**config.mk**
```make
export PLATFORM = asap7
export DESIGN_NAME = wb_port_arbiter
export DESIGN_NICKNAME = d
export VERILOG_FILES = /design/src/rtl/wb_port_arbiter.sv
export SDC_FILE = /design/constraint.sdc
export NUM_CORES = 1
export LEC_CHECK = 0
export BUFFER_PORTS_ARGS = -buffer_cell BUFx3_ASAP7_75t_R
export CAP_MARGIN = 10
export CELL_PAD_IN_SITES_DETAIL_PLACEMENT = 1
export CELL_PAD_IN_SITES_GLOBAL_PLACEMENT = 1
export CORE_MARGIN = 1
export CORE_UTILIZATION = 42
export CORNER = WC
export DETAILED_ROUTE_END_ITERATION = 8
export PLACE_DENSITY_LB_ADDON = 0.1
export SYNTH_ARGS = -nofsm -noshare
export SYNTH_HDL_FRONTEND = slang
export SYNTH_SLANG_ARGS = --single-unit
```
**constraint.sdc**
```tcl
# times in ps, capacitances in fF
create_clock -name clk -period 500 [get_ports clk]
set_input_delay 50 -clock clk [delete_from_list [all_inputs] [get_ports clk]]
set_output_delay 50 -clock clk [all_outputs]
set_load 2 [all_outputs]
```
**src/rtl/wb_port_arbiter.sv**
```systemverilog
// wb_port_arbiter: shares the single register-file write port between the pipeline WB stage
// and a long-latency unit (LU). LU results are queued in a small FIFO; the pipeline normally
// wins the port, but an LU result that has waited STARVE_MAX cycles forces a one-cycle
// pipeline stall so the FIFO head can be written.
//
// Ports:
//   clk, rst                      clock, synchronous active-high reset
//   pipe_valid/_reg_write/_rd/_data  WB-stage write request
//   lu_valid/lu_rd/lu_data        LU result offer (held until accepted)
//   lu_ready                      FIFO has room (registered count only)
//   stall_pipe                    pipeline must hold WB contents this cycle
//   rf_we/rf_rd/rf_wdata          register-file write port
//   fifo_count                    buffered LU results, for the hazard unit
module wb_port_arbiter #(
  parameter int unsigned DATA_W     = 32,
  parameter int unsigned RA_W       = 5,
  parameter int unsigned DEPTH      = 2,
  parameter int unsigned STARVE_MAX = 4,
  localparam int unsigned CntW      = $clog2(DEPTH + 1)
) (
  input  logic              clk,
  input  logic              rst,
  input  logic              pipe_valid,
  input  logic              pipe_reg_write,
  input  logic [RA_W-1:0]   pipe_rd,
  input  logic [DATA_W-1:0] pipe_data,
  input  logic              lu_valid,
  input  logic [RA_W-1:0]   lu_rd,
  input  logic [DATA_W-1:0] lu_data,
  output logic              lu_ready,
  output logic              stall_pipe,
  output logic              rf_we,
  output logic [RA_W-1:0]   rf_rd,
  output logic [DATA_W-1:0] rf_wdata,
  output logic [CntW-1:0]   fifo_count
);

  localparam int unsigned PtrW = (DEPTH > 1) ? $clog2(DEPTH) : 1;
  localparam int unsigned StW  = $clog2(STARVE_MAX + 1);
  localparam logic [PtrW-1:0] LastPtr   = PtrW'(DEPTH - 1);
  localparam logic [CntW-1:0] DepthCnt  = CntW'(DEPTH);
  localparam logic [StW-1:0]  StarveMax = StW'(STARVE_MAX);

  logic [RA_W-1:0]   rd_mem   [DEPTH];
  logic [DATA_W-1:0] data_mem [DEPTH];

  logic [PtrW-1:0] head_q, head_d, tail_q, tail_d;
  logic [CntW-1:0] count_q, count_d;
  logic [StW-1:0]  starve_q, starve_d;
  logic            pipe_need, lu_grant, push, pop;

  always_comb begin
    pipe_need = pipe_valid & pipe_reg_write & (pipe_rd != '0);
    // Outputs are forced low while rst is held, even before the flushing edge.
    lu_grant  = !rst && (count_q != '0) && (!pipe_need || (starve_q == StarveMax));
    lu_ready  = !rst && (count_q < DepthCnt);
    // Results for x0 complete the handshake but are never stored.
    push      = lu_valid & lu_ready & (lu_rd != '0);
    pop       = lu_grant;

    rf_we      = 1'b0;
    rf_rd      = '0;
    rf_wdata   = '0;
    stall_pipe = lu_grant & pipe_need;
    fifo_count = rst ? '0 : count_q;

    if (lu_grant) begin
      rf_we    = 1'b1;
      rf_rd    = rd_mem[head_q];
      rf_wdata = data_mem[head_q];
    end else if (!rst && pipe_need) begin
      rf_we    = 1'b1;
      rf_rd    = pipe_rd;
      rf_wdata = pipe_data;
    end
  end

  always_comb begin
    head_d  = head_q;
    tail_d  = tail_q;
    count_d = count_q;

    if (pop) head_d = (head_q == LastPtr) ? '0 : head_q + PtrW'(1);
    if (push) tail_d = (tail_q == LastPtr) ? '0 : tail_q + PtrW'(1);

    unique case ({push, pop})
      2'b10:   count_d = count_q + CntW'(1);
      2'b01:   count_d = count_q - CntW'(1);
      default: count_d = count_q;
    endcase

    starve_d = starve_q;
    if ((count_d == '0) || lu_grant) begin
      starve_d = '0;
    end else if (starve_q == StarveMax) begin
      starve_d = starve_q;
    end else if (count_q != '0) begin
      // A result pushed into an empty FIFO starts waiting from the next cycle.
      starve_d = starve_q + StW'(1);
    end
  end

  always_ff @(posedge clk) begin
    if (rst) begin
      head_q   <= '0;
      tail_q   <= '0;
      count_q  <= '0;
      starve_q <= '0;
    end else begin
      head_q   <= head_d;
      tail_q   <= tail_d;
      count_q  <= count_d;
      starve_q <= starve_d;
    end
  end

  // Storage needs no reset; push is already blocked while rst is high.
  always_ff @(posedge clk) begin
    if (push) begin
      rd_mem[tail_q]   <= lu_rd;
      data_mem[tail_q] <= lu_data;
    end
  end

endmodule

```
==> results of run 1 <==
## worst max-delay path by stage
| stage | to | slack, ps | cells past startpoint |
|---|---|---|---|
| 2_1_floorplan | rf_wdata[10] | 101 | 7 |
| 6_report | rf_wdata[8] | -5 | 6 |
| 3_3_place_gp | rf_rd[3] | 34 | 6 |
| 3_5_place_dp | rf_wdata[27] | 32 | 6 |
| 4_1_cts | rf_rd[3] | -5 | 6 |
| 5_1_grt | rf_wdata[11] | -23 | 6 |
## metrics by stage
stage	instance area (sq um)	TNS, ps	worst slack [ps]	instances	power [mW]
3_5_place_dp	65.7	0	31.9	598	0.388
4_1_cts	72.4	-57.5	-4.75	669	0.499
3_3_place_gp	65.7	0	33.7	598	0.387
6_report	73.1	-60.5	-5.43	676	0.498
2_1_floorplan	58.6	0	101	453	0.366
5_1_grt	73.1	-625	-22.8	676	0.514
## kinds of logic after synthesis
family / after synthesis / share of synthesized area [%]
and+or+nand+nor: 171 / 25.7
AOI/OAI and AO/OA: 121 / 20.5
DFF: 82 / 40.8
buffers and inverters: 76 / 12.1
xor gates and xnor gates: 3 / 0.822
## worst max-delay path: stages, from the launching register on
cell and delay, ps:
DFFHQNx1 87, INVx1 21, OR3x2 60, BUFx6f 34, OA211x2 70, AO32x1 56, BUFx3 31
## area by class of cell
type	count	area, sq um
Clock buffer	16	1.97
Fill cell	1029	63.6
Inverter	7	0.379
Multi-Input combinational cell	301	28.3
Sequential cell	82	23.9
Tap cell	86	2.51
Timing Repair Buffer	184	16.0
## per-layer routing
| layer | GRT usage (%) | part of all wire [%] | vias up |
|---|---|---|---|
| M6 | 0 | 0 | 0 |
| M4 | 2.41 | 6.1 | 78 |
| M7 | 0 | 0 | - |
| M3 | 17.5 | 47 | 224 |
| M1 | - | - | 1781 |
| M5 | 4.07 | 5.4 | 0 |
| M2 | 20.3 | 41 | 2442 |
## placed cells by master, fill, tap and decap left out, types with 2 or more instances in the layout
cell type | Yosys | routed
OA21x2 | 3 | 3
BUFx3 | 32 | 122
NOR2x1 | 76 | 76
INVx1 | 6 | 5
AO21x1 | 75 | 75
DFFHQNx1 | 82 | 81
OR5x1 | 2 | 2
XOR2x2 | 2 | 2
AOI211x1 | 2 | 2
OR3x1 | 3 | 2
BUFx6f | 6 | 7
OA211x2 | 2 | 8
AO32x1 | 37 | 37
AND3x1 | 2 | 2
NAND2x1 | 76 | 76
BUFx4f | 2 | 2
BUFx4 | 0 | 10
AND2x2 | 9 | 8
BUFx2 | 25 | 56
## state kept, by name, indices dropped and copies added (netlist names), named ones only
signal	flops
head_q	1
count_q	2
data_mem	64
starve_q	3
tail_q	1
rd_mem	10
## power breakdown
group	switching, mW	internal, mW	leakage (nW)	total (mW)
Clock	0.0486	0.0564	34.7	0.105
Combinational	0.0564	0.0812	647	0.138
Sequential	0.0328	0.221	248	0.254
## what timing repair did
item	in CTS	in global routing
setup endpoints to repair	38	38
cloned	7	1
hold buffers	38	1
pin swaps	10	2
setup buffers	10	6
hold endpoints to repair	74	1
resized for setup	12	8
==> impl_results.md, run 1 <==
- Run status: finished with violations
- Failing checks: setup timing
- H-tree levels: 3
- CTS Sinks: just over 80
- Post-route DRC: 0
- Netlist cell types: 26
- Area Growth Syn to Fin: 24.8%
- Max Cap Viol: 0
- Syn. warnings: 1
- M4 Routed Length: ~87 microns
- Vias: around 4500
- Final hold violations: 0
- R2R Setup Slk: about 90 ps
- Clk root buf: BUFx4
- Most frequent cells after synthesis: 82 x DFFHQNx1, 76 x NAND2x1, 76 x NOR2x1, 75 x AO21x1, 37 x AO32x1
- CTS clk-pin slew, worst paths: 36 ps
- Hold Path Cell Cnt: 3
- Skew-Pair Late Insertion Delay: approximately 92 ps
- DP Wirelength: between 800 and 900 microns
- Port buffer count: between 100 and 150
- WL final: 1420 microns
- Clock Skew: 5.74 ps
- Setup violations, final: 15
- Vias in the first global route: about 4500
- Hold Startpoint: lu_data[3]
- Final setup margin: -5.43 ps
- R2r worst-path depth: 9
- Rel. slew slack: between 40% and 50%
- Die H: 13.8 microns
- Largest net degree at the start of global routing: 60
- Slew of the pin with the lowest slew margin: roughly 170 ps
- Wirelength per Cell: 2.11 microns
- Slew Limit Fails: 0
- Fmax: 1980 MHz
- Final min period: around 510 ps
- CTS max path bufs: 2
- Pwr dens: around 6800 nW/um^2
- Total global routing overflow: 0
- Worst R2R Start: starve_q[0]
- HP Class: in -> reg
- Worst setup path start: starve_q[0]
- Post-synth top area cell: DFFHQNx1
- M3 WL post-DR: approximately 670 microns
- Max VDD drop: approximately 2.6 mV
- Diode count: 0
- Worst hold path endpoint: data_mem[0][3]
- First-pass GRT wire length: ~2200 microns
- Core ar.: approximately 140 sq um
- Num rows: 43
- Final Wtd Congestion: ~0.54
- Reg2reg end: head_q
- Die X: about 14 microns
- Post-Synthesis Cells: roughly 450
- M2 Wirelength: just under 600 microns
- Seq/Total Area, Yosys: between 40% and 50%
- Most numerous cell in the Yosys netlist: DFFHQNx1
- CTS buffer count: 9
- Unrepaired setup endpoints after global routing: yes
- GRT Total Usage: a little under a tenth
- NumNets Final: between 600 and 700
- Lkg Pwr: 930 nW
- Syn Area/Cell: about 0.13 sq um
- TritonCTS clock tree: built
- Share of cells above drive strength 1: 39.0%
- Synth top area share: approximately two fifths
- WP data required: ~450 ps
- Starting density of the core: 42.9%
- Crit start category: register
- DRT iter0 DRCs: 91
- Area contributors post-synth: DFFHQNx1 41%, NAND2x1 11%, NOR2x1 11%, AO21x1 11%, AO32x1 7.4%
- Fraction of registers with async set/reset: 0%
- Die area: between 150 and 200 sq um
- WP data arrival: about 460 ps
- Vias per Instance: 6.69
- Critical path class: reg -> out
- #FFs+latches synth: between 80 and 90
- Post-DRT Antenna Nets: 0
- Dominant synthesized flop cell: DFFHQNx1
- Final hold slack: around 11 ps
- Num ports: around 120
- Initial DRT Pass Iterations: 2
- Post-synth net total: roughly 530
- Mapped cell area: approximately 59 sq um
- Critical Path Sink Type: output pin
- Post-Route Utilization: a little over half
- Crit-path max FO: 9
- Final period util: 101%
Power figures use the tool's default switching activity.
==> inputs of run 2 (changes only) <==
==> constraint.sdc (replaced) <==
# times in ps, capacitances in fF
create_clock -name clk -period 500 [get_ports clk]
set_input_delay 50 -clock clk [delete_from_list [all_inputs] [get_ports clk]]
set_output_delay 50 -clock clk [all_outputs]
set_load 5 [all_outputs]
==> impl_results.md, run 2 (synthesized netlist as in run 1, its figures left out) <==
- CTS Sinks: between 80 and 90
- Area Growth Syn to Fin: 26.8%
- Diode count: 0
- WL final: 1440 microns
- R2r worst-path depth: 5
- Initial DRT Pass Iterations: 3
- Clock Skew: approximately 5.5 ps
- Total global routing overflow: 0
- Vias in the first global route: roughly 4400
- NumNets Final: about 670
- Final min period: roughly 500 ps
- Die area: 191 sq um
- Lkg Pwr: about 980 nW
- Critical Path Sink Type: output pin
- Setup violations, final: 37
- Die H: between 10 and 15 microns
- Crit start category: register
- Largest net degree at the start of global routing: 38
- Vias per Instance: 6.68
- TritonCTS clock tree: built
- Rel. slew slack: a little under half
- Worst hold path endpoint: data_mem[0][1]
- Fmax: approximately 2000 MHz
- Max VDD drop: between 2 and 3 mV
- Max Cap Viol: 0
- Core ar.: ~140 sq um
- Clock share of power: a little under a quarter
- Reg power frac: 48.1%
- Port buffer count: between 100 and 150
- Critical path class: reg -> out
- CTS max path bufs: 2
- Starting density of the core: 42.9%
- Final hold violations: 0
- Reg2reg end: data_mem[0][17]
- Num ports: around 120
- R2R Setup Slk: ~110 ps
- Post-Route Utilization: between 50% and 60%
- CTS buffer count: 9
- Switching Fraction: between 20% and 30%
- WP data arrival: 463 ps
- HP Class: in -> reg
- DRT iter0 DRCs: 91
- Wirelength per Cell: ~2.1 microns
- Hold Startpoint: lu_data[1]
- H-tree levels: 3
- Pwr dens: 7120 nW/um^2
- First-pass GRT wire length: between 2000 and 2500 microns
- Largest regs: data_mem x64, rd_mem x10, starve_q x3
- DP Wirelength: 871 microns
- Final hold slack: approximately 7.7 ps
- CTS clk-pin slew, worst paths: about 39 ps
- Final setup margin: -12.5 ps
- GRT Total Usage: between 8 and 9%
- Num rows: 43
- Skew-Pair Late Insertion Delay: ~95 ps
- Slew Limit Fails: 0
- Failing checks: setup timing
- Hold Path Cell Cnt: 3
- Share of cells above drive strength 1: between 30% and 40%
- Commonest non-fill, non-tap cells in the layout: 123 x BUFx3, 81 x DFFHQNx1, 76 x NOR2x1, 76 x NAND2x1, 75 x AO21x1
- Run status: finished with violations
- Slew of the pin with the lowest slew margin: about 170 ps
- Die X: between 10 and 15 microns
- Final Wtd Congestion: roughly 0.53
- Unrepaired setup endpoints after global routing: yes
- Max FFs per register: 64
- Crit-path max FO: 6
- Clk root buf: BUFx4
- Post-DRT Antenna Nets: 0
- Post-route DRC: 0
- Commonest non-fill, non-tap cell in the layout: BUFx3
- Final Power: between 0.5 and 0.6 mW
- Worst R2R Start: count_q[1]
- Final period util: 103%
- WP data required: 450 ps
- Internal power: approximately 0.38 mW
- Switch Pwr: ~0.15 mW
- Vias: ~4500
- Logic pwr share: 27.9%
- Most flops, register: data_mem
## run 2: cell types whose count changed in the layout (fill, tap and decap cells not counted)
cell / change
BUFx2: -8
BUFx3: +1
INVx4: -1
INVx3: +3
BUFx12f: +3
BUFx6f: +1
INVx5: +1
BUFx4f: -2
BUFx24: +1
BUFx10: +1
BUFx5: +1
## run 2: repair_timing
item | in CTS | in global routing
pin swaps | 4 | 8
setup endpoints to repair | 38 | 38
gates resized for setup | 15 | 12
gates cloned | 6 | 4
setup buffers | 6 | 3
hold buffers | 39 | 1
hold endpoints to repair | 74 | 1
## run 2: power by group through the flow
| stage | Combinational, mW | Sequential, mW | Clock (mW) |
|---|---|---|---|
| floorplan | 0.116 | 0.258 | 0 |
| global placement | 0.134 | 0.260 | 0 |
| detailed placement | 0.136 | 0.261 | 0 |
| CTS | 0.144 | 0.254 | 0.128 |
| global route | 0.155 | 0.257 | 0.133 |
| finish | 0.148 | 0.254 | 0.127 |
## run 2: routing by layer
layer  wire length, microns  up-vias  global-route usage, %
M1                        -     1783                      -
M2                      560     2415                   18.4
M3                      682      243                   17.3
M4                      107       82                   3.09
M5                       84        0                   4.32
M6                        0        0                      0
M7                        0        -                      0
## run 2: metrics by stage
step / std cells / setup slack, ps / TNS, ps / instance area, sq um
finish: 677 / -12.5 / -262 / 74.3
detailed placement: 602 / 21.9 / 0 / 66.1
global route: 677 / -30.4 / -930 / 74.3
CTS: 669 / -6.80 / -158 / 72.7
floorplan: 453 / 94.3 / 0 / 58.6
global placement: 602 / 27.3 / 0 / 66.1
## run 2: layout make-up
| cell class | instances | area [sq um] |
|---|---|---|
| inverters | 7 | 0.365 |
| multi-input cells | 301 | 28.3 |
| fillers | 986 | 62.4 |
| well taps | 86 | 2.51 |
| flip-flops and latches | 82 | 23.9 |
| repair buffers | 185 | 16.7 |
| clock buffers | 13 | 2.20 |
| clock inverters | 3 | 0.248 |
## run 2: how the worst max path moves through the flow
stage / startpoint / end / slack, ps / cells after the start
4_1_cts: starve_q[0] / rf_wdata[8] / -7 / 7
6_report: starve_q[1] / rf_rd[4] / -13 / 6
5_1_grt: starve_q[1] / rf_wdata[21] / -30 / 6
3_3_place_gp: pipe_rd[4] / rf_wdata[19] / 27 / 6
3_5_place_dp: pipe_rd[4] / rf_wdata[8] / 22 / 6
2_1_floorplan: pipe_rd[4] / rf_wdata[10] / 94 / 7
## run 2: worst max-delay path, stage by stage (launching register included)
cell and delay (ps):
DFFHQNx1 88, INVx1 22, OR3x2 63, BUFx6f 34, OA211x2 67, AO32x1 54
BUFx3 37
==> inputs of run 3 (changes only) <==
--- a/config.mk
+++ b/config.mk
@@ -5,12 +5,13 @@
 export SDC_FILE = /design/constraint.sdc
 export NUM_CORES = 1
 export LEC_CHECK = 0
+export ABC_AREA = 1
 export BUFFER_PORTS_ARGS = -buffer_cell BUFx3_ASAP7_75t_R
 export CAP_MARGIN = 10
 export CELL_PAD_IN_SITES_DETAIL_PLACEMENT = 1
 export CELL_PAD_IN_SITES_GLOBAL_PLACEMENT = 1
 export CORE_MARGIN = 1
-export CORE_UTILIZATION = 42
+export CORE_UTILIZATION = 41
 export CORNER = WC
 export DETAILED_ROUTE_END_ITERATION = 8
 export PLACE_DENSITY_LB_ADDON = 0.1
==> impl_results.md, run 3 <==
- Post-synth net total: around 600
- Netlist cell types: 21
- Most numerous cell in the Yosys netlist: AO21x1
- Switching Fraction: between 20% and 30%
- Area Growth Syn to Fin: 31.1%
- Most frequent cells after synthesis: 149 x AO21x1, 88 x NOR2x1, 82 x DFFHQNx1, 78 x AND3x1, 46 x INVx1
- #FFs+latches synth: 82
- Critical path class: reg -> out
- Post-synth top area cell: DFFHQNx1
- Placed Cells: slightly above 700
- Area contributors post-synth: DFFHQNx1 39%, AO21x1 21%, NOR2x1 13%, AND3x1 11%, BUFx2 3.3%
- Vias in the first global route: just over 5000
- M3 WL post-DR: ~740 microns
- Final hold slack: 7.79 ps
- Final hold violations: 0
- Fin cells: between 700 and 800
- Unrepaired setup endpoints after global routing: yes
- Internal power: between 0.3 and 0.4 mW
- Vias: 5095
- Largest regs: data_mem x64, rd_mem x10, starve_q x3
- Final min period: 495 ps
- R2r worst-path depth: 10
- Post-Route Utilization: 55.4%
- Vias per Instance: approximately 6.6
- Core ar.: between 100 and 150 sq um
- Run status: finished, final reports clean
- CTS clk-pin slew, worst paths: between 30 and 40 ps
- Synth top area share: 39.2%
- Crit start category: register
- M2 Wirelength: approximately 550 microns
- Most flops, register: data_mem
- Slew of the pin with the lowest slew margin: approximately 180 ps
- WP data arrival: 445 ps
- Clk root buf: BUFx4
- Syn Area/Cell: approximately 0.12 sq um
- Lkg Pwr: approximately 1100 nW
- Skew-Pair Late Insertion Delay: between 90 and 100 ps
- Fraction of registers with async set/reset: 0%
- Pwr dens: roughly 6700 nW/um^2
- Fmax: 2020 MHz
- Worst R2R Start: count_q[1]
- NumNets Final: around 760
- Worst path slowest cell: DFFHQNx1
- Max VDD drop: around 1.8 mV
- CTS max path bufs: 2
- TritonCTS clock tree: built
- Wirelength per Cell: about 1.9 microns
- M4 Routed Length: 123 microns
- Clock share of power: between 20% and 30%
- Dominant synthesized flop cell: DFFHQNx1
- First-pass GRT wire length: 2300 microns
- HP Class: in -> reg
- Final Wtd Congestion: 0.551
- Max stage delay on crit path: between 90 and 100 ps
- Max FFs per register: 64
- Reg power frac: 47.7%
- DP Wirelength: ~1000 microns
- CP Capture Point: rf_wdata[7]
- Crit-path max FO: 10
- Die X: between 10 and 15 microns
- Fin Setup TNS: 0 ps
- Commonest non-fill, non-tap cell in the layout: AO21x1
- GRT Total Usage: under 10%
- CTS Sinks: 82
- Mapped cell area: 61.0 sq um
- WL final: 1510 microns
- DRT iter0 DRCs: around 120
- Num rows: 44
- Seq/Total Area, Yosys: roughly two fifths
- Total global routing overflow: 0
- Num ports: between 100 and 150
- Max Cap Viol: 0
- H-tree levels: 3
- Final period util: between 90 and 100%
- Starting density of the core: a little over two fifths
- R2R Setup Slk: 31 ps
- CTS buffer count: 9
- Final setup margin: approximately 5.1 ps
- Port buffer count: between 100 and 150
- Syn. warnings: 1
- Reg2reg end: data_mem[0][13]
- Slew Limit Fails: 0
- Switch Pwr: 0.157 mW
- Worst-path cell chain: AND2x4 -> NOR2x2 -> OAI21x1 -> BUFx6f -> BUFx12f -> AND3x1 -> AO21x1 -> BUFx3
- Share of cells above drive strength 1: about a third
- Post-DRT Antenna Nets: 0
- Setup violations, final: 0
- Clock Skew: around 5.3 ps
- Dpl ws: between 50 and 60 ps
- Diode count: 0
- WP data required: ~450 ps
- Commonest non-fill, non-tap cells in the layout: 149 x AO21x1, 127 x BUFx3, 87 x NOR2x1
- Die area: ~200 sq um
- Die H: 14.2 microns
- Post-Synthesis Cells: just over 500
- Largest net degree at the start of global routing: 38
- Critical Path Sink Type: output pin
- Rel. slew slack: 43.1%
- Post-route DRC: 0
- Worst setup path start: count_q[0]
- Initial DRT Pass Iterations: 4
- Logic pwr share: between 30% and 40%
-- run 3: changes by cell type in the layout (fill, tap and decap cells not counted), moves of 5 or more --
cell and change:
OA211x2 -8, AO32x1 -37, AND3x1 +75, AO21x1 +74
NOR2x1 +11, INVx1 +40, AND2x2 -5, BUFx2 +5
AOI21x1 +5, NAND2x1 -70, OAI21x1 +5
-- run 3: how the worst min path moves through the flow --
stage                           start         endpoint  slack [ps]  depth (start not counted)
after global routing      lu_data[25]  data_mem[1][25]           2                          3
final                             rst           tail_q           8                          3
after floorplan            lu_data[0]   data_mem[1][0]          63                          1
after detailed placement  lu_data[26]  data_mem[1][26]          88                          2
after CTS                         rst           tail_q           4                          3
after global placement    lu_data[27]  data_mem[1][27]          88                          2
-- run 3: logic make-up (layout without fill, tap and decap cells) --
family / after synthesis / in the layout / synth area share, %
AOI/OAI and AO/OA: 162 / 162 / 23.8
xor gates and xnor gates: 3 / 3 / 0.789
buffers and inverters: 88 / 258 / 8.99
DFF: 82 / 82 / 39.2
and+or+nand+nor: 184 / 184 / 27.2
-- run 3: stage by stage --
| step | cell area (sq um) | power, mW |
|---|---|---|
| floorplan | 61.0 | 0.387 |
| global placement | 72.6 | 0.420 |
| detailed placement | 72.6 | 0.422 |
| CTS | 78.2 | 0.534 |
| global route | 79.9 | 0.554 |
| finish | 79.9 | 0.536 |
-- run 3: worst max-delay path, delay by kind of cell, from the launching register on --
kind,cells,cell delay (ps)
compound gates,2,57
flops,1,91
buf+inv,3,108
simple gates,3,91
-- run 3: power groups by stage --
stage                     clock [mW]  sequential (mW)  combinational [mW]
after global routing           0.115            0.258               0.181
after floorplan                    0            0.259               0.128
after detailed placement           0            0.262               0.160
final                          0.109            0.255               0.171
after CTS                      0.110            0.256               0.168
after global placement             0            0.262               0.158
-- run 3: layout make-up --
class / instances / area (sq um)
fillers: 1103 / 64.4
multi-input cells: 349 / 31.8
repair buffers: 193 / 17.3
clock buffers: 14 / 1.91
flip-flops and latches: 82 / 24.0
clock inverters: 2 / 0.146
inverters: 49 / 2.26
well taps: 88 / 2.57
-- run 3: what timing repair did --
action	in CTS	in global routing
resized for setup	13	17
endpoints found under the hold margin	45	0
hold buffers	37	0
pin swaps	0	3
setup buffers	4	8
gates cloned	2	3
setup endpoints to repair	37	37
-- run 3: routing by layer --
layer / up-vias / GRT usage, %
M1: 2049 / -
M2: 2704 / 18.7
M3: 250 / 18.7
M4: 90 / 2.85
M5: 2 / 3.68
M6: 0 / 0
M7: - / 0
